### src/rtl/udp_pkg.sv
// Shared types and constants for the IPv4/UDP header parser.
package udp_pkg;

  typedef enum logic [2:0] {
    S_IDLE    = 3'd0,
    S_IP_HDR  = 3'd1,
    S_IP_OPT  = 3'd2,
    S_UDP_HDR = 3'd3,
    S_PAYLOAD = 3'd4,
    S_SKIP    = 3'd5
  } state_t;

  localparam logic [3:0]  IPV4_VERSION   = 4'd4;
  localparam logic [3:0]  IPV4_IHL_MIN   = 4'd5;
  localparam logic [7:0]  IP_PROTO_UDP   = 8'd17;
  localparam logic [15:0] UDP_HDR_BYTES  = 16'd8;
  localparam logic [15:0] ETHERTYPE_IPV4 = 16'h0800;

  // 16-bit ones'-complement add with end-around carry.
  function automatic logic [15:0] ones_add16(input logic [15:0] a, input logic [15:0] b);
    logic [16:0] s;
    s = {1'b0, a} + {1'b0, b};
    return s[15:0] + {15'd0, s[16]};
  endfunction

endpackage

### src/rtl/ones_comp_sum16.sv
// Byte-serial 16-bit ones'-complement accumulator (big-endian word pairs).
// The sum output is look-ahead: it already includes the low byte presented
// this cycle, so the parent can judge a header on its final byte.
module ones_comp_sum16
  import udp_pkg::*;
(
  input  logic        clk,
  input  logic        rst_n,
  input  logic [7:0]  data,
  input  logic        clear,
  input  logic        valid,
  output logic [15:0] sum
);

  logic [15:0] acc;
  logic [7:0]  hi;
  logic        odd;

  // Combine the pending high byte with this cycle's low byte.
  always_comb begin
    sum = acc;
    if (clear)
      sum = 16'd0;
    else if (valid && odd)
      sum = ones_add16(acc, {hi, data});
  end

  // Collect high bytes and fold each completed word into the accumulator.
  always_ff @(posedge clk or negedge rst_n) begin
    if (!rst_n) begin
      acc <= 16'd0;
      hi  <= 8'd0;
      odd <= 1'b0;
    end else if (valid) begin
      if (clear || !odd) begin
        hi  <= data;
        odd <= 1'b1;
        if (clear)
          acc <= 16'd0;
      end else begin
        acc <= sum;
        odd <= 1'b0;
      end
    end else if (clear) begin
      acc <= 16'd0;
      odd <= 1'b0;
    end
  end

endmodule

### src/rtl/ipv4_udp_parse.sv
// IPv4 + UDP header parser: validates the IP header, extracts addresses and
// ports, and forwards exactly udp_len-8 payload bytes.
//
// state     | meaning
// S_IDLE    | waiting for ip_start
// S_IP_HDR  | IP header bytes 1..19
// S_IP_OPT  | IP option bytes 20..IHL*4-1
// S_UDP_HDR | UDP header bytes 0..7
// S_PAYLOAD | forwarding UDP payload
// S_SKIP    | frame rejected or not UDP, ignore until ip_start
module ipv4_udp_parse
  import udp_pkg::*;
#(
  parameter int CHECK_CSUM = 1
) (
  input  logic        main_clk,
  input  logic        main_rst_n,
  input  logic [7:0]  eth_byte,
  input  logic        input_ready,
  input  logic        ip_start,
  output logic        valid_udp,
  output logic        hdr_err,
  output logic [31:0] src_ip,
  output logic [31:0] dst_ip,
  output logic [15:0] src_port,
  output logic [15:0] dst_port,
  output logic [15:0] udp_len,
  output logic [7:0]  payload_byte,
  output logic        payload_valid,
  output logic        payload_last
);

  state_t      state;
  logic [5:0]  cnt;
  logic [3:0]  ihl;
  logic        frag_bad;
  logic        proto_udp;
  logic [15:0] remaining;

  logic        csum_clear;
  logic        csum_valid;
  logic [15:0] csum_sum;
  logic [5:0]  hdr_last_idx;
  logic        hdr_done;
  logic        hdr_bad;

  // Feed every IP header byte, starting fresh on the ip_start byte.
  always_comb begin
    csum_clear = input_ready && ip_start;
    csum_valid = input_ready && (ip_start || state == S_IP_HDR || state == S_IP_OPT);
  end

  ones_comp_sum16 u_csum (
    .clk   (main_clk),
    .rst_n (main_rst_n),
    .data  (eth_byte),
    .clear (csum_clear),
    .valid (csum_valid),
    .sum   (csum_sum)
  );

  // Detect the final IP header byte and judge the header on it.
  always_comb begin
    hdr_last_idx = {ihl, 2'b00} - 6'd1;
    hdr_done     = input_ready && !ip_start &&
                   ((state == S_IP_HDR && cnt == 6'd19 && ihl == IPV4_IHL_MIN) ||
                    (state == S_IP_OPT && cnt == hdr_last_idx));
    hdr_bad      = frag_bad || ((CHECK_CSUM != 0) && (csum_sum != 16'hFFFF));
  end

  // Main parse FSM, field capture and payload forwarding.
  always_ff @(posedge main_clk or negedge main_rst_n) begin
    if (!main_rst_n) begin
      state         <= S_IDLE;
      cnt           <= 6'd0;
      ihl           <= 4'd0;
      frag_bad      <= 1'b0;
      proto_udp     <= 1'b0;
      remaining     <= 16'd0;
      valid_udp     <= 1'b0;
      hdr_err       <= 1'b0;
      src_ip        <= 32'd0;
      dst_ip        <= 32'd0;
      src_port      <= 16'd0;
      dst_port      <= 16'd0;
      udp_len       <= 16'd0;
      payload_byte  <= 8'd0;
      payload_valid <= 1'b0;
      payload_last  <= 1'b0;
    end else begin
      valid_udp     <= 1'b0;
      hdr_err       <= 1'b0;
      payload_valid <= 1'b0;
      payload_last  <= 1'b0;
      if (input_ready) begin
        if (ip_start) begin
          cnt       <= 6'd1;
          ihl       <= eth_byte[3:0];
          frag_bad  <= 1'b0;
          proto_udp <= 1'b0;
          if (eth_byte[7:4] != IPV4_VERSION || eth_byte[3:0] < IPV4_IHL_MIN) begin
            state   <= S_SKIP;
            hdr_err <= 1'b1;
          end else begin
            state   <= S_IP_HDR;
          end
        end else begin
          case (state)
            S_IP_HDR, S_IP_OPT: begin
              cnt <= cnt + 6'd1;
              if (state == S_IP_HDR) begin
                if (cnt == 6'd6)
                  frag_bad <= eth_byte[5] | (|eth_byte[4:0]);
                if (cnt == 6'd7)
                  frag_bad <= frag_bad | (|eth_byte);
                if (cnt == 6'd9)
                  proto_udp <= (eth_byte == IP_PROTO_UDP);
                if (cnt >= 6'd12 && cnt <= 6'd15)
                  src_ip <= {src_ip[23:0], eth_byte};
                if (cnt >= 6'd16 && cnt <= 6'd19)
                  dst_ip <= {dst_ip[23:0], eth_byte};
                if (cnt == 6'd19 && ihl != IPV4_IHL_MIN)
                  state <= S_IP_OPT;
              end
              if (hdr_done) begin
                cnt <= 6'd0;
                if (hdr_bad) begin
                  state   <= S_SKIP;
                  hdr_err <= 1'b1;
                end else if (!proto_udp) begin
                  state   <= S_SKIP;
                end else begin
                  state   <= S_UDP_HDR;
                end
              end
            end
            S_UDP_HDR: begin
              cnt <= cnt + 6'd1;
              if (cnt == 6'd0 || cnt == 6'd1)
                src_port <= {src_port[7:0], eth_byte};
              if (cnt == 6'd2 || cnt == 6'd3)
                dst_port <= {dst_port[7:0], eth_byte};
              if (cnt == 6'd4 || cnt == 6'd5)
                udp_len <= {udp_len[7:0], eth_byte};
              if (cnt == 6'd7) begin
                cnt <= 6'd0;
                if (udp_len < UDP_HDR_BYTES) begin
                  state   <= S_SKIP;
                  hdr_err <= 1'b1;
                end else begin
                  valid_udp <= 1'b1;
                  remaining <= udp_len - UDP_HDR_BYTES;
                  state     <= (udp_len == UDP_HDR_BYTES) ? S_IDLE : S_PAYLOAD;
                end
              end
            end
            S_PAYLOAD: begin
              payload_byte  <= eth_byte;
              payload_valid <= 1'b1;
              remaining     <= remaining - 16'd1;
              if (remaining == 16'd1) begin
                payload_last <= 1'b1;
                state        <= S_IDLE;
              end
            end
            S_IDLE, S_SKIP: ;
            default: state <= S_IDLE;
          endcase
        end
      end
    end
  end

endmodule

### config.mk
export PLATFORM = ihp-sg13g2
export DESIGN_NAME = ipv4_udp_parse
export DESIGN_NICKNAME = d
export VERILOG_FILES = /design/src/rtl/udp_pkg.sv /design/src/rtl/ones_comp_sum16.sv /design/src/rtl/ipv4_udp_parse.sv
export SDC_FILE = /design/constraint.sdc
export NUM_CORES = 1
export LEC_CHECK = 0
export BUFFER_PORTS_ARGS = -buffer_cell sg13g2_buf_2
export CORE_ASPECT_RATIO = 0.9
export CORE_MARGIN = 20
export CORE_UTILIZATION = 63
export DETAILED_ROUTE_END_ITERATION = 16
export PLACE_DENSITY_LB_ADDON = 0.12
export SLEW_MARGIN = 25
export SYNTH_ARGS = -nofsm -noshare
export SYNTH_HDL_FRONTEND = slang
export SYNTH_SLANG_ARGS = --single-unit
### constraint.sdc
create_clock -name main_clk -period 7.56 [get_ports main_clk]
set_clock_uncertainty 0.15 [all_clocks]
set_input_delay 1.512 -clock main_clk [delete_from_list [all_inputs] [get_ports main_clk]]
set_output_delay 1.512 -clock main_clk [all_outputs]
set_load 0.02 [all_outputs]
======== After elaboration in Yosys (flattened, before gate mapping) ========
Index checks and enable logic that the tools add are counted.
storage, ports and cells
  register bits after elaboration ......... 180
  latch bits .............................. 0
  RAM bits ................................ 0
  ROM bits ................................ 0
  input bits .............................. 12
  output and inout port bits .............. 124
  logic and storage cells ................. 167
  memories ................................ 0
cells by class
  add/sub/neg operators ................... 6
  multipliers ............................. 0
  div/mod/pow operators ................... 0
  $lt $le $gt $ge ......................... 6
  equality and inequality tests ........... 29
  shifts and indexed selects .............. 0
  multiplexer cells ....................... 56
  bitwise gates (word level) .............. 3
  reductions and logical operators ........ 48
operators with widths
  kind                                                                           count
  16-bit 2-to-1 mux                                                              7
  3-bit 2-to-1 mux                                                               11
  16-bit case mux with 2 select lines                                            1
  1-bit 2-to-1 mux                                                               31
  6-bit by 3-bit equality test with 1-bit output, second input constant          4
  4-bit AND reduction                                                            5
  6-bit 2-to-1 mux                                                               3
  16-bit by 16-bit adder with 17-bit output                                      1
  16-bit by 1-bit adder with 16-bit output                                       1
  16-bit by 1-bit equality test with 1-bit output, second input constant         1
  16-bit by 4-bit equality test with 1-bit output, second input constant         1
  16-bit by 4-bit less-than comparator with 1-bit output, second input constant  1
  16-bit inequality test, second input constant                                  1
  16-bit by 1-bit subtractor with 16-bit output, second input constant           1
  16-bit by 4-bit subtractor with 16-bit output, second input constant           1
  5-bit AND reduction                                                            3
  6-bit by 2-bit equality test with 1-bit output, second input constant          2
  3-bit case mux with 4 select lines                                             1
  6-bit case mux with 2 select lines                                             1
  1-bit logical AND                                                              11
  2-bit nonzero test                                                             5
  1-bit logical OR                                                               9
  8-bit by 5-bit equality test with 1-bit output, second input constant          1
  4-bit by 3-bit inequality test with 1-bit output, second input constant        2
  31 further kinds                                                               43

======== Depth between registers and ports, before layout ========
Gate-level depths: netlist (run 1).
  word-level depth ........................ 14
  mapped depth ............................ 17
  gate-level depth less buffers ........... 12

======== Hierarchy ========
From an unflattened synthesis (run 1), not the netlist that was laid out.
second synthesis, totals
  cell total of the unflattened synthesis .. 1022
  area, all modules ....................... 18606.0 µm²
modules (own cells, without submodules)
  module           instances  cells each  area an instance (µm²)  sequential area each (µm²)
  ipv4_udp_parse   1          634         13509.7                 7593.3
  ones_comp_sum16  1          388         5096.3                  1224.7

======== Worst setup path after synthesis (run 1) ========
No wires, ideal clock.
  path kind ............................... input to register
  start ................................... input eth_byte[0]
  end ..................................... register state[1]
  library setup time ...................... 0.117 ns
  arrival ................................. 3.528 ns
  required time ........................... 7.293 ns
  setup slack ............................. 3.764 ns
  cell stages on the path ................. 15
  path buffers ............................ 3
  cells stage by stage .................... buf_16 > a22oi_1 > nor4_2 > or2_1 > a221oi_1 > buf_4 > o21ai_1 > buf_2 > nand2_1 > nor4_1 > mux2_1 > xnor2_1 > or4_1 > nor4_2 > a21o_1
on the way
  word-level cells in the longest chain between the ends .. 10
RTL lines
  item                                       line                   source
  start, declared                            ipv4_udp_parse.sv:18   input logic [7:0] eth_byte,
  16-bit by 16-bit adder with 17-bit output  udp_pkg.sv:22          s = {1'b0, a} + {1'b0, b};
  16-bit by 1-bit adder with 16-bit output   udp_pkg.sv:23          return s[15:0] + {15'd0, s[16]};
  16-bit 2-to-1 mux                          ones_comp_sum16.sv:24  else if (valid && odd)
  16-bit 2-to-1 mux                          ones_comp_sum16.sv:22  if (clear)
  16-bit inequality test                     ipv4_udp_parse.sv:68   hdr_bad = frag_bad || ((CHECK_CSUM != 0) && (csum_sum != 16'hFFFF));
  1-bit logical OR                           ipv4_udp_parse.sv:68
  3-bit 2-to-1 mux                           ipv4_udp_parse.sv:127  if (hdr_bad) begin
  3-bit 2-to-1 mux                           ipv4_udp_parse.sv:125  if (hdr_done) begin
  3-bit case mux with 4 select lines         ipv4_udp_parse.sv:108  case (state)
  3-bit 2-to-1 mux                           ipv4_udp_parse.sv:96   if (ip_start) begin
  end signal, assigned                       ipv4_udp_parse.sv:153  state <= (udp_len == UDP_HDR_BYTES) ? S_IDLE : S_PAYLOAD;
  end, declared                              ipv4_udp_parse.sv:33   state_t state;
No other way between the ends.
A chain may end at the register's enable or synchronous reset.

======== Final worst setup path (run 1) ========
  start ................................... input eth_byte[2]
  end ..................................... register state[1]
Same word-level chain as after synthesis.

==> metrics.md, run 1 <==
| Metric | Value |
|---|---|
| Non-Filler Cell Area, Final | `20600 µm²` |
| Number of sinks driven by the clock tree | `180` |
| Seq cells post-synth | `180` |
| Sum of Metal3 wire segment lengths after detailed routing | `18.2 mm` |
| Setup repair after global routing missed its margin | `false` |
| Result of the run | `finished with violations` |
| GR Util Metal3 | `19.5%` |
| Post-Syn Instances | `1035` |
| Library cell used as clock root buffer | `sg13g2_buf_8` |
| Number of hold-repair buffers added at the cts stage | `0` |
| Metal2 Use GR | `25.7%` |
| Die Span X | `218 µm` |
| Number of failing hold endpoints at the final stage | `0` |
| Grt ovf | `0` |
| Total design power | `0.00324 W` |
| Vias per cell | `6.69` |
| Number of antenna violations at the first check in global routing | `0` |
| Number of port buffers | `135` |
| Total setup violations reported at the end of the flow | `0` |
| Routability Congestion | `0.550` |
| Cell row count | `41` |
| Synth Net Count | `1047` |
| Total number of H-tree levels | `5` |
| Yosys Warn Count | `1` |
| DRT iter0 DRCs | `419` |
| Number of antenna repair diodes | `0` |
| Global route hottest layer | `Metal2` |
| Family with the most delay on the worst path | `simple AND/OR/NAND/NOR gates` |
| Number of fill cells in the layout | `1153` |
| Largest incremental delay on the critical path | `0.33 ns` |
| Number of global-route vias before repair | `8346` |
| Cts repair resizes | `0` |
| Remaining number of nets flagged by the antenna check after routing | `0` |
| Synth-to-Final Area Change | `14.6%` |
| Kind of path behind the tightest hold check | `flop to flop` |
| DRC violations left | `0` |
| Leakage | `586 nW` |
| Worst-case vdd ir drop | `0.00229 V` |
| Final routed wire length divided by cell count | `30.3 µm` |
| First-pass GRT wire length | `57.3 mm` |
| TritonCTS clock tree | `done` |
| PD cells | `158 nW/µm²` |
| Violated checks | `max-fanout violations` |
| Sum of routed wire length over all layers | `37.3 mm` |
| Num CTS Buffers | `49` |
| Max Clk Rate | `228 MHz` |
| Transition time of the tightest slew-check pin | `0.553 ns` |
| Normalized max-slew margin | `77.9%` |
| Number of nets in the layout | `1233` |
| Number of max-capacitance violations reported | `0` |
| Floorplan die area | `43600 µm²` |
| Crit Path Category | `primary input to flop` |
| Cell breakdown of the critical path | `buf_2 > buf_1 > buf_1 > a21oi_1 > o21ai_1 > o21ai_1 > a21oi_1 > xnor2_1 > nand4_1 > nor4_1 > mux2_1 > xnor2_1 > or4_1 > nor4_2 > a21o_1` |
| Clock insertion delay at the later pin of the skew report | `0.38 ns` |
| Total buffers and inverters traversed by the critical path | `3` |
| Max-fanout violation count | `1` |
| Fraction of final layout cells with drive strength greater than 1 | `15.6%` |
| Synthesized area divided by synthesized cell count | `17.3 µm²` |
| Metal4 Routed Length | `1.57 mm` |
| Count of boundary I/O pins | `136` |
| Placed Area | `19000 µm²` |
| Max Buffers Root-to-Sink | `3` |
| Metal4 track demand over resource | `0.598%` |
| Pin count of the biggest net entering global routing | `17` |
| Worst Setup End Kind | `flop` |
| Initial standard-cell utilization of the core | `65.2%` |
| Via count | `8234` |
| Number of unique standard cell types used by synthesis | `35` |
| Number of optimization iterations in the first detailed-route pass | `5` |
| Period Utilization, post-route | `58.1%` |
| Clock-pin slew reported for the worst setup and hold paths after clock tree synthesis | `0.03 ns` |
| Element type at the critical path start | `primary input` |
| Arrival time at the worst endpoint | `4.49 ns` |
| Total standard cell area after synthesis | `18000 µm²` |
| Crit path time final | `4.39 ns` |
| Worst-path cell with the longest stage delay | `sg13g2_nand4_1` |
| Dominant register cell in the synthesized netlist | `sg13g2_dfrbpq_1` |
| Maximum net fanout on the critical path | `8` |
| Final hold slack | `0.151 ns` |
| Post-Route Setup TNS | `0 ns` |
| DP HPWL | `28.3 mm` |
| GRT Util Overall | `11.3%` |
| Number of buffers inserted to repair setup after CTS | `0` |
| Area of the placeable core | `27500 µm²` |
| Num tapcells | `0` |
| Final slew viol count | `0` |
| Worst EP required | `7.66 ns` |
| Post-synthesis sequential area ratio | `49.1%` |
| Die Y-Extent | `200 µm` |
| WL Metal2 | `17.4 mm` |
registers in the layout, summed over array words and instances (netlist names), 3 cells and up:
| register | flops |
|---|---|
| u_csum.acc | 16 |
| dst_port | 16 |
| remaining | 16 |
| src_ip | 32 |
| ihl | 4 |
| src_port | 16 |
| payload_byte | 8 |
| udp_len | 16 |
| cnt | 6 |
| u_csum.hi | 8 |
| state | 3 |
| dst_ip | 32 |
power by group:
part | total, W | internal (W) | switching, W
clock network | 0.000947 | 0.000633 | 0.000314
registers | 0.00159 | 0.00148 | 0.000106
logic | 0.000706 | 0.000281 | 0.000425
synth_stat cells (all sizes together), types with 24 or more instances:
cell,count,area share [%]
nor2,67,2.8
o21ai,110,5.6
a21oi,48,2.5
inv,39,1.2
buf,95,4.8
nor3,28,1.5
nand3,29,1.5
dfrbpq,180,49
nand2,78,3.2
nor2b,24,1.2
mux2,124,13
xnor2,37,3.0
worst register-to-register path, stage by stage, from the launching register on:
cell and delay (ns):
sg13g2_dfrbpq_1 0.23, sg13g2_buf_1 0.14, sg13g2_a22oi_1 0.14, sg13g2_nor4_2 0.33, sg13g2_o21ai_1 0.24, sg13g2_a21oi_1 0.17, sg13g2_xnor2_1 0.16, sg13g2_nand4_1 0.33
sg13g2_nor4_1 0.22, sg13g2_mux2_1 0.22, sg13g2_xnor2_1 0.12, sg13g2_or4_1 0.23, sg13g2_nor4_2 0.22, sg13g2_a21o_1 0.16
cell families after synthesis:
group	after synthesis	share of synthesized area [%]
compound gates	203	11.1
mux	124	12.5
xor+xnor	54	4.37
flops	180	49.1
buf+inv	134	5.97
simple gates	340	16.9
per-stage QoR:
stage | util [%] | setup slack (ns) | cells
floorplan | - | 3.76 | 1035
global placement | 69.1 | 3.02 | 1170
detailed placement | 69.1 | 2.89 | 1170
CTS | 74.8 | 3.25 | 1231
global route | 74.8 | 2.91 | 1231
finish | 74.8 | 3.17 | 1231
cells in the final DEF, fill, tap and decap left out, types with 15 or more instances in the layout:
master and n:
sg13g2_inv_1 50, sg13g2_nand4_1 15, sg13g2_mux2_1 124, sg13g2_xor2_1 17
sg13g2_nand3_1 29, sg13g2_xnor2_1 37, sg13g2_a21oi_1 47, sg13g2_buf_2 135
sg13g2_or2_1 18, sg13g2_buf_1 95, sg13g2_nor3_1 27, sg13g2_nor2_1 64
sg13g2_o21ai_1 110, sg13g2_buf_16 16, sg13g2_buf_8 33, sg13g2_nand2b_1 22
sg13g2_a22oi_1 19, sg13g2_and2_1 15, sg13g2_nand2_1 78, sg13g2_nor2b_1 24
sg13g2_nor4_1 16, sg13g2_dfrbpq_1 180
routing by layer:
layer   vias up  part of all wire [%]
Metal2     3863                    47
Metal3      248                    49
Metal5        -                  0.15
Metal4       12                   4.2
Metal1     4111                     -
final timing paths:
check / start / to / slack (ns) / depth (start not counted)
worst max register to register: u_csum.acc[0] / state[1] / 4.38 / 13
max in group asynchronous: main_rst_n / src_ip[12] / 4.98 / 5
worst min-delay path: payload_byte[3] / payload_byte[3] / 0.15 / 2
worst max-delay path: eth_byte[2] / state[1] / 3.17 / 15
worst min register to register: payload_byte[3] / payload_byte[3] / 0.15 / 2
min in group asynchronous: main_rst_n / state[1] / 1.46 / 2
area by class of cell:
class / instances / area (µm²) / share of cell area [%]
flip-flops and latches: 180 / 8820 / 42.8
multi-input cells: 721 / 8060 / 39.2
inverters: 39 / 214 / 1.04
clock buffers: 49 / 1500 / 7.31
clock inverters: 12 / 65.3 / 0.317
repair buffers: 230 / 1910 / 9.30
Power figures use the tool's default switching activity.
==> run 2, diff against run 1 <==
--- a/config.mk
+++ b/config.mk
@@ -5,10 +5,11 @@
 export SDC_FILE = /design/constraint.sdc
 export NUM_CORES = 1
 export LEC_CHECK = 0
+export ABC_AREA = 1
 export BUFFER_PORTS_ARGS = -buffer_cell sg13g2_buf_2
 export CORE_ASPECT_RATIO = 0.9
 export CORE_MARGIN = 20
-export CORE_UTILIZATION = 63
+export CORE_UTILIZATION = 52
 export DETAILED_ROUTE_END_ITERATION = 16
 export PLACE_DENSITY_LB_ADDON = 0.12
 export SLEW_MARGIN = 25
==> constraint.sdc (replaced) <==
create_clock -name main_clk -period 3.9 [get_ports main_clk]
set_clock_uncertainty 0.15 [all_clocks]
set_input_delay 0.78 -clock main_clk [delete_from_list [all_inputs] [get_ports main_clk]]
set_output_delay 0.78 -clock main_clk [all_outputs]
set_load 0.02 [all_outputs]
==> metrics.md, run 2 <==
| Metric | Value |
|---|---|
| Max Clk Rate | `270 MHz` |
| Number of failing hold endpoints at the final stage | `0 (unchanged)` |
| Number of antenna repair diodes | `0 (unchanged)` |
| Synthesized area divided by synthesized cell count | `16.2 µm² (-6.6%)` |
| Post-Syn Instances | `988 (-4.5%)` |
| Period Utilization, post-route | `94.9%` |
| DRT iter0 DRCs | `324 (-23%)` |
| Leading cell types in the layout, fill and taps excluded | `sg13g2_dfrbpq_1 (180), sg13g2_nand2_1 (174), sg13g2_buf_2 (134), sg13g2_inv_1 (123), sg13g2_buf_1 (120)` |
| Remaining number of nets flagged by the antenna check after routing | `0 (unchanged)` |
| Number of port buffers | `135 (unchanged)` |
| Max Buffers Root-to-Sink | `3 (unchanged)` |
| Total number of H-tree levels | `5 (unchanged)` |
| First-pass GRT wire length | `50.5 mm (-12%)` |
| Number of optimization iterations in the first detailed-route pass | `5 (unchanged)` |
| Initial standard-cell utilization of the core | `53.4% (-12 points)` |
| Fraction of final layout cells with drive strength greater than 1 | `16.7% (+1.1 points)` |
| Cell with the most instances after synthesis | `sg13g2_dfrbpq_1` |
| Number of max-capacitance violations reported | `0 (unchanged)` |
| Area of the placeable core | `30000 µm² (+8.8%)` |
| Kind of path behind the tightest hold check | `flop to flop` |
| Total placed cells including tap cells | `1184 (+1.2%)` |
| Dominant register cell in the synthesized netlist | `sg13g2_dfrbpq_1` |
| Synth-to-Final Area Change | `21.4%` |
| PD cells | `368 nW/µm² (+130%)` |
| Final slew viol count | `0 (unchanged)` |
| Cell row count | `43 (+4.9%)` |
| Total standard cell area after synthesis | `16000 µm² (-11%)` |
| Library cell used as clock root buffer | `sg13g2_buf_8` |
| TritonCTS clock tree | `done` |
| Clock insertion delay at the later pin of the skew report | `0.37 ns (about the same)` |
| Normalized max-slew margin | `85.3% (+7.3 points)` |
| Num CTS Buffers | `49 (unchanged)` |
| Floorplan die area | `46400 µm² (+6.5%)` |
| Clock-pin slew reported for the worst setup and hold paths after clock tree synthesis | `0.03 ns (about the same)` |
| Crit path time final | `3.70 ns` |
| Die Span X | `225 µm (+3.2%)` |
| Sum of Metal3 wire segment lengths after detailed routing | `15.2 mm (-17%)` |
| Worst-path cell with the longest stage delay | `sg13g2_nand4_1` |
| Element type at the critical path start | `primary input` |
| Total setup violations reported at the end of the flow | `0 (unchanged)` |
| Number of unique standard cell types used by synthesis | `27 (-23%)` |
| Post-Route Setup TNS | `0 ns (unchanged)` |
| Arrival time at the worst endpoint | `3.81 ns (-0.68 ns)` |
| Metal2 Use GR | `22.3% (-3.4 points)` |
| Family with the most delay on the worst path | `simple AND/OR/NAND/NOR gates` |
| Number of global-route vias before repair | `7577 (-9.2%)` |
| Cell taking the most area after synthesis | `sg13g2_dfrbpq_1` |
| Result of the run | `finished with violations` |
| Number of nets in the layout | `1265 (+2.6%)` |
| Via count | `7514 (-8.7%)` |
| Seq cells post-synth | `180 (unchanged)` |
| Sum of routed wire length over all layers | `33.1 mm (-11%)` |
| Grt ovf | `0 (unchanged)` |
| Global route hottest layer | `Metal2` |
| Worst-case vdd ir drop | `0.00763 V (+230%)` |
| DP HPWL | `24.7 mm (-13%)` |
| Count of boundary I/O pins | `136 (unchanged)` |
| Total buffers and inverters traversed by the critical path | `12 (+9)` |
| Violated checks | `max-fanout violations` |
| Number of sinks driven by the clock tree | `180 (unchanged)` |
| Metal4 track demand over resource | `0.0192% (-0.58 points)` |
| Number of fill cells in the layout | `1513 (+31%)` |
| Most common cell after layout, fill and taps aside | `sg13g2_dfrbpq_1` |
| Number of hold-repair buffers added at the cts stage | `0 (unchanged)` |
| Maximum net fanout on the critical path | `4 (-4)` |
| Worst Setup End Kind | `flop` |
| Critical Path Most Common Cell | `sg13g2_nand2_2` |
| Leakage | `781 nW (+33%)` |
| Largest regs | `dst_ip (32), src_ip (32)` |
| WL Metal2 | `17.2 mm (-1.4%)` |
| Synth Net Count | `1000 (-4.5%)` |
| Synth top area share | `55.1% (+6.0 points)` |
| GRT Util Overall | `9.34% (-1.9 points)` |
| Total design power | `0.00716 W (+120%)` |
| Pin count of the biggest net entering global routing | `17 (unchanged)` |
| Vias per cell | `5.95 (-11%)` |
| Largest incremental delay on the critical path | `0.22 ns (-0.11 ns)` |
| Num tapcells | `0 (unchanged)` |
| Crit Path Category | `primary input to flop` |
| Transition time of the tightest slew-check pin | `0.370 ns (-0.183 ns)` |
| Ranking of synthesized cells by instance count | `sg13g2_dfrbpq_1 (180), sg13g2_nand2_1 (175), sg13g2_inv_1 (111)` |
| Metal4 Routed Length | `740 µm (-53%)` |
| Die Y-Extent | `206 µm (+3.1%)` |
| Final routed wire length divided by cell count | `26.2 µm (-13%)` |
| Max-fanout violation count | `1 (unchanged)` |
| Routability Congestion | `0.539 (-2.0%)` |
| Worst EP required | `4.01 ns (-3.65 ns)` |
| Yosys Warn Count | `1 (unchanged)` |
| Dominant cells by area after synthesis | `sg13g2_dfrbpq_1 (55%), sg13g2_nand2_1 (7.9%), sg13g2_mux2_1 (6.0%)` |
| Number of antenna violations at the first check in global routing | `0 (unchanged)` |
| DRC violations left | `0 (unchanged)` |
| Post-synthesis sequential area ratio | `55.1% (+6.0 points)` |
| Non-filler instance count after layout | `1263 (+2.6%)` |
| GR Util Metal3 | `15.8% (-3.7 points)` |
==> run 2: metrics by stage <==
step / utilization [%] / setup WS (ns) / area [µm²] / hold WS [ns]
after floorplan: - / 0.229 / 16000 / 0.117
after global placement: 58.9 / 0.0140 / 17700 / 0.128
after detailed placement: 58.9 / -0.0912 / 17700 / 0.131
after CTS: 64.2 / 0.282 / 19200 / 0.140
after global routing: 64.9 / -0.0298 / 19400 / 0.161
final: 64.9 / 0.198 / 19400 / 0.138
==> run 2: layout make-up <==
| class | count | area (µm²) | area share, % |
|---|---|---|---|
| Clock inverter | 12 | 65.3 | 0.336 |
| Sequential cell | 180 | 8820 | 45.4 |
| Inverter | 111 | 604 | 3.11 |
| Multi-Input combinational cell | 655 | 6290 | 32.4 |
| Timing Repair Buffer | 256 | 2160 | 11.1 |
| Clock buffer | 49 | 1500 | 7.74 |
==> run 2: layer usage <==
metal   part of all wire [%]  vias up
Metal1                     -     3906
Metal2                    52     3449
Metal3                    46      155
Metal4                   2.2        4
Metal5                  0.12        -
==> run 2: report_power, final <==
group          internal (W)  switching [W]
Combinational      0.000744        0.00112
Clock               0.00123       0.000599
Sequential          0.00319       0.000276
Total               0.00516        0.00199
==> run 2: path summary, 6_finish.rpt <==
check	slack, ns	to	cells past startpoint	from
setup / recovery	0.20	u_csum.acc[9]	36	eth_byte[0]
hold / removal	0.14	src_ip[24]	2	src_ip[24]
setup reg to reg	0.39	u_csum.acc[9]	35	u_csum.acc[0]
hold reg to reg	0.14	src_ip[24]	2	src_ip[24]
max in group asynchronous	2.09	src_ip[14]	5	main_rst_n
min in group asynchronous	0.53	u_csum.acc[12]	1	main_rst_n
==> run 2: timing repair <==
action | 4_1_cts | 5_1_grt
setup buffers | 0 | 18
endpoints found under the setup margin | 0 | 2
gates resized for setup | 0 | 12
==> run 2: kinds of logic (layout without fill, tap and decap cells) <==
| family | count (synthesis) | count (layout) | share of synthesized area [%] |
|---|---|---|---|
| AND/OR/NAND/NOR | 390 | 390 | 19.7 |
| multiplexers | 53 | 53 | 6.01 |
| AO/OA/AOI/OAI | 180 | 180 | 10.5 |
| flip-flops | 180 | 180 | 55.1 |
| buffers and inverters | 153 | 428 | 5.79 |
| XOR/XNOR | 32 | 32 | 2.90 |
==> run 2: worst min-delay path, stage by stage (launching register included) <==
cell	delay, ns
sg13g2_dfrbpq_1	0.17
sg13g2_nand2_1	0.04
sg13g2_o21ai_1	0.04
==> run 3, diff against run 2 <==
--- a/config.mk
+++ b/config.mk
@@ -5,11 +5,10 @@
 export SDC_FILE = /design/constraint.sdc
 export NUM_CORES = 1
 export LEC_CHECK = 0
-export ABC_AREA = 1
 export BUFFER_PORTS_ARGS = -buffer_cell sg13g2_buf_2
 export CORE_ASPECT_RATIO = 0.9
 export CORE_MARGIN = 20
-export CORE_UTILIZATION = 52
+export CORE_UTILIZATION = 53
 export DETAILED_ROUTE_END_ITERATION = 16
 export PLACE_DENSITY_LB_ADDON = 0.12
 export SLEW_MARGIN = 25
==> metrics.md, run 3 (synthesis gave the netlist of run 1 again) <==
| Metric | Value |
|---|---|
| Via count | `8078 (+7.5%)` |
| Worst-case vdd ir drop | `0.00650 V (-15%)` |
| Number of max-capacitance violations reported | `0 (unchanged)` |
| Result of the run | `finished with violations` |
| Floorplan die area | `50200 µm² (+8.1%)` |
| Final hold slack | `0.135 ns (-0.00251 ns)` |
| Number of antenna repair diodes | `0 (unchanged)` |
| Hold-critical path depth | `2 (unchanged)` |
| Number of buffers inserted to repair setup after CTS | `0 (unchanged)` |
| Number of nets in the layout | `1233 (-2.5%)` |
| DP HPWL | `28.5 mm (+16%)` |
| Transition time of the tightest slew-check pin | `0.457 ns (+0.0877 ns)` |
| Pin count of the biggest net entering global routing | `17 (unchanged)` |
| Normalized max-slew margin | `81.8% (-3.5 points)` |
| Depth of the most critical reg-to-reg path | `12 (-66%)` |
| Count of boundary I/O pins | `136 (unchanged)` |
| Largest regs | `dst_ip (32), src_ip (32)` |
| Maximum net fanout on the critical path | `8 (+4)` |
| Sum of routed wire length over all layers | `37.3 mm (+13%)` |
| Worst Setup End Kind | `flop` |
| DRC violations left | `0 (unchanged)` |
| Library cell used as clock root buffer | `sg13g2_buf_8` |
| GRT Util Overall | `9.75% (+0.41 points)` |
| Area of the placeable core | `32900 µm² (+9.8%)` |
| Cts repair resizes | `0 (unchanged)` |
| Total number of H-tree levels | `5 (unchanged)` |
| Clock-pin slew reported for the worst setup and hold paths after clock tree synthesis | `0.03 ns (about the same)` |
| Max Clk Rate | `303 MHz (+12%)` |
| Max-fanout violation count | `1 (unchanged)` |
| Final routed wire length divided by cell count | `30.3 µm (+16%)` |
| Grt ovf | `0 (unchanged)` |
| Final slew viol count | `0 (unchanged)` |
| Crit path time final | `3.31 ns (-0.396 ns)` |
| Crit Path Category | `primary input to flop` |
| Leading cell types in the layout, fill and taps excluded | `sg13g2_dfrbpq_1 (180), sg13g2_buf_2 (135), sg13g2_mux2_1 (124), sg13g2_o21ai_1 (110), sg13g2_buf_1 (95)` |
| Leakage | `907 nW (+16%)` |
| DRT iter0 DRCs | `333 (+2.8%)` |
| Number of sinks driven by the clock tree | `180 (unchanged)` |
| Worst EP required | `4.00 ns (about the same)` |
| Remaining number of nets flagged by the antenna check after routing | `0 (unchanged)` |
| Clock insertion delay at the later pin of the skew report | `0.37 ns (about the same)` |
| Number of port buffers | `135 (unchanged)` |
| Total design power | `0.00626 W (-13%)` |
| Die Y-Extent | `215 µm (+4.0%)` |
| Most common cell after layout, fill and taps aside | `sg13g2_dfrbpq_1` |
| Cell row count | `45 (+4.7%)` |
| Routability Congestion | `0.535 (-0.76%)` |
| Setup repair after global routing missed its margin | `false` |
| Synth-to-Final Area Change | `14.6%` |
| Number of antenna violations at the first check in global routing | `0 (unchanged)` |
| Num tapcells | `0 (unchanged)` |
| Slack of the critical path | `0.594 ns (+0.396 ns)` |
| Period Utilization, post-route | `84.8% (-10 points)` |
| TritonCTS clock tree | `done` |
| Fraction of final layout cells with drive strength greater than 1 | `15.6% (-1.1 points)` |
| Number of fill cells in the layout | `1647 (+8.9%)` |
| Num CTS Buffers | `49 (unchanged)` |
| Number of hold-repair buffers added at the cts stage | `0 (unchanged)` |
| Number of global-route vias before repair | `8264 (+9.1%)` |
| Non-Filler Cell Area, Final | `20600 µm² (+5.9%)` |
| Setup Slack @ Placement | `0.269 ns (+0.360 ns)` |
| Total setup violations reported at the end of the flow | `0 (unchanged)` |
| Vias per cell | `6.56 (+10%)` |
| Die Span X | `234 µm (+4.0%)` |
| Post-Route Setup TNS | `0 ns (unchanged)` |
| Kind of path behind the tightest hold check | `flop to flop` |
| Number of failing hold endpoints at the final stage | `0 (unchanged)` |
| Arrival time at the worst endpoint | `3.41 ns (-0.40 ns)` |
| First-pass GRT wire length | `57.1 mm (+13%)` |
| Placed Area | `19000 µm² (+7.7%)` |
| Number of optimization iterations in the first detailed-route pass | `4 (-1)` |
| Element type at the critical path start | `primary input` |
| Max Buffers Root-to-Sink | `3 (unchanged)` |
| PD cells | `304 nW/µm² (-17%)` |
| Violated checks | `max-fanout violations` |
| Initial standard-cell utilization of the core | `54.6% (+1.1 points)` |
==> run 3: final timing paths <==
kind / end / from / slack, ns
max in group asynchronous: payload_byte[6] / main_rst_n / 2.30
min: payload_byte[5] / payload_byte[5] / 0.14
min reg2reg: payload_byte[5] / payload_byte[5] / 0.14
max reg2reg: state[1] / u_csum.acc[1] / 0.88
max: state[1] / eth_byte[1] / 0.59
min in group asynchronous: remaining[13] / main_rst_n / 0.68
==> run 3: report_power, final <==
| group | total [W] | internal [W] | switching [W] |
|---|---|---|---|
| registers | 0.00308 | 0.00288 | 0.000205 |
| clock network | 0.00183 | 0.00123 | 0.000599 |
| logic | 0.00135 | 0.000544 | 0.000810 |
| total | 0.00626 | 0.00465 | 0.00161 |
==> run 3: final cells by class <==
cell class | instances | area, µm² | share of cell area (%)
timing repair buffer | 230 | 1910 | 9.30
multi-input combinational | 721 | 8060 | 39.2
clock inverter | 12 | 65.3 | 0.317
inverter | 39 | 214 | 1.04
sequential | 180 | 8820 | 42.8
clock buffer | 49 | 1500 | 7.31
==> run 3: critical path, stage by stage <==
cell            delay, ns
sg13g2_buf_2         0.07
sg13g2_buf_1         0.16
sg13g2_nor2_2        0.09
sg13g2_nor4_2        0.27
sg13g2_o21ai_1       0.23
sg13g2_a21oi_1       0.17
sg13g2_xnor2_1       0.16
sg13g2_nand4_1       0.32
sg13g2_nor4_1        0.22
sg13g2_mux2_1        0.22
sg13g2_xnor2_1       0.11
sg13g2_or4_1         0.23
sg13g2_nor4_2        0.21
sg13g2_a21o_1        0.16
==> run 3: metrics by stage <==
step | utilization, % | std cells
6_report | 62.5 | 1231
5_1_grt | 62.5 | 1231
4_1_cts | 62.5 | 1231
3_5_place_dp | 57.8 | 1170
3_3_place_gp | 57.8 | 1170
2_1_floorplan | - | 1035
==> run 3: per-layer routing <==
metal / vias to the layer above / GRT usage, % / routed length (µm)
Metal3: 158 / 17.6 / 18900
Metal1: 4103 / - / -
Metal5: - / 0 / 0
Metal4: 0 / 0 / 941
Metal2: 3817 / 21.8 / 17500
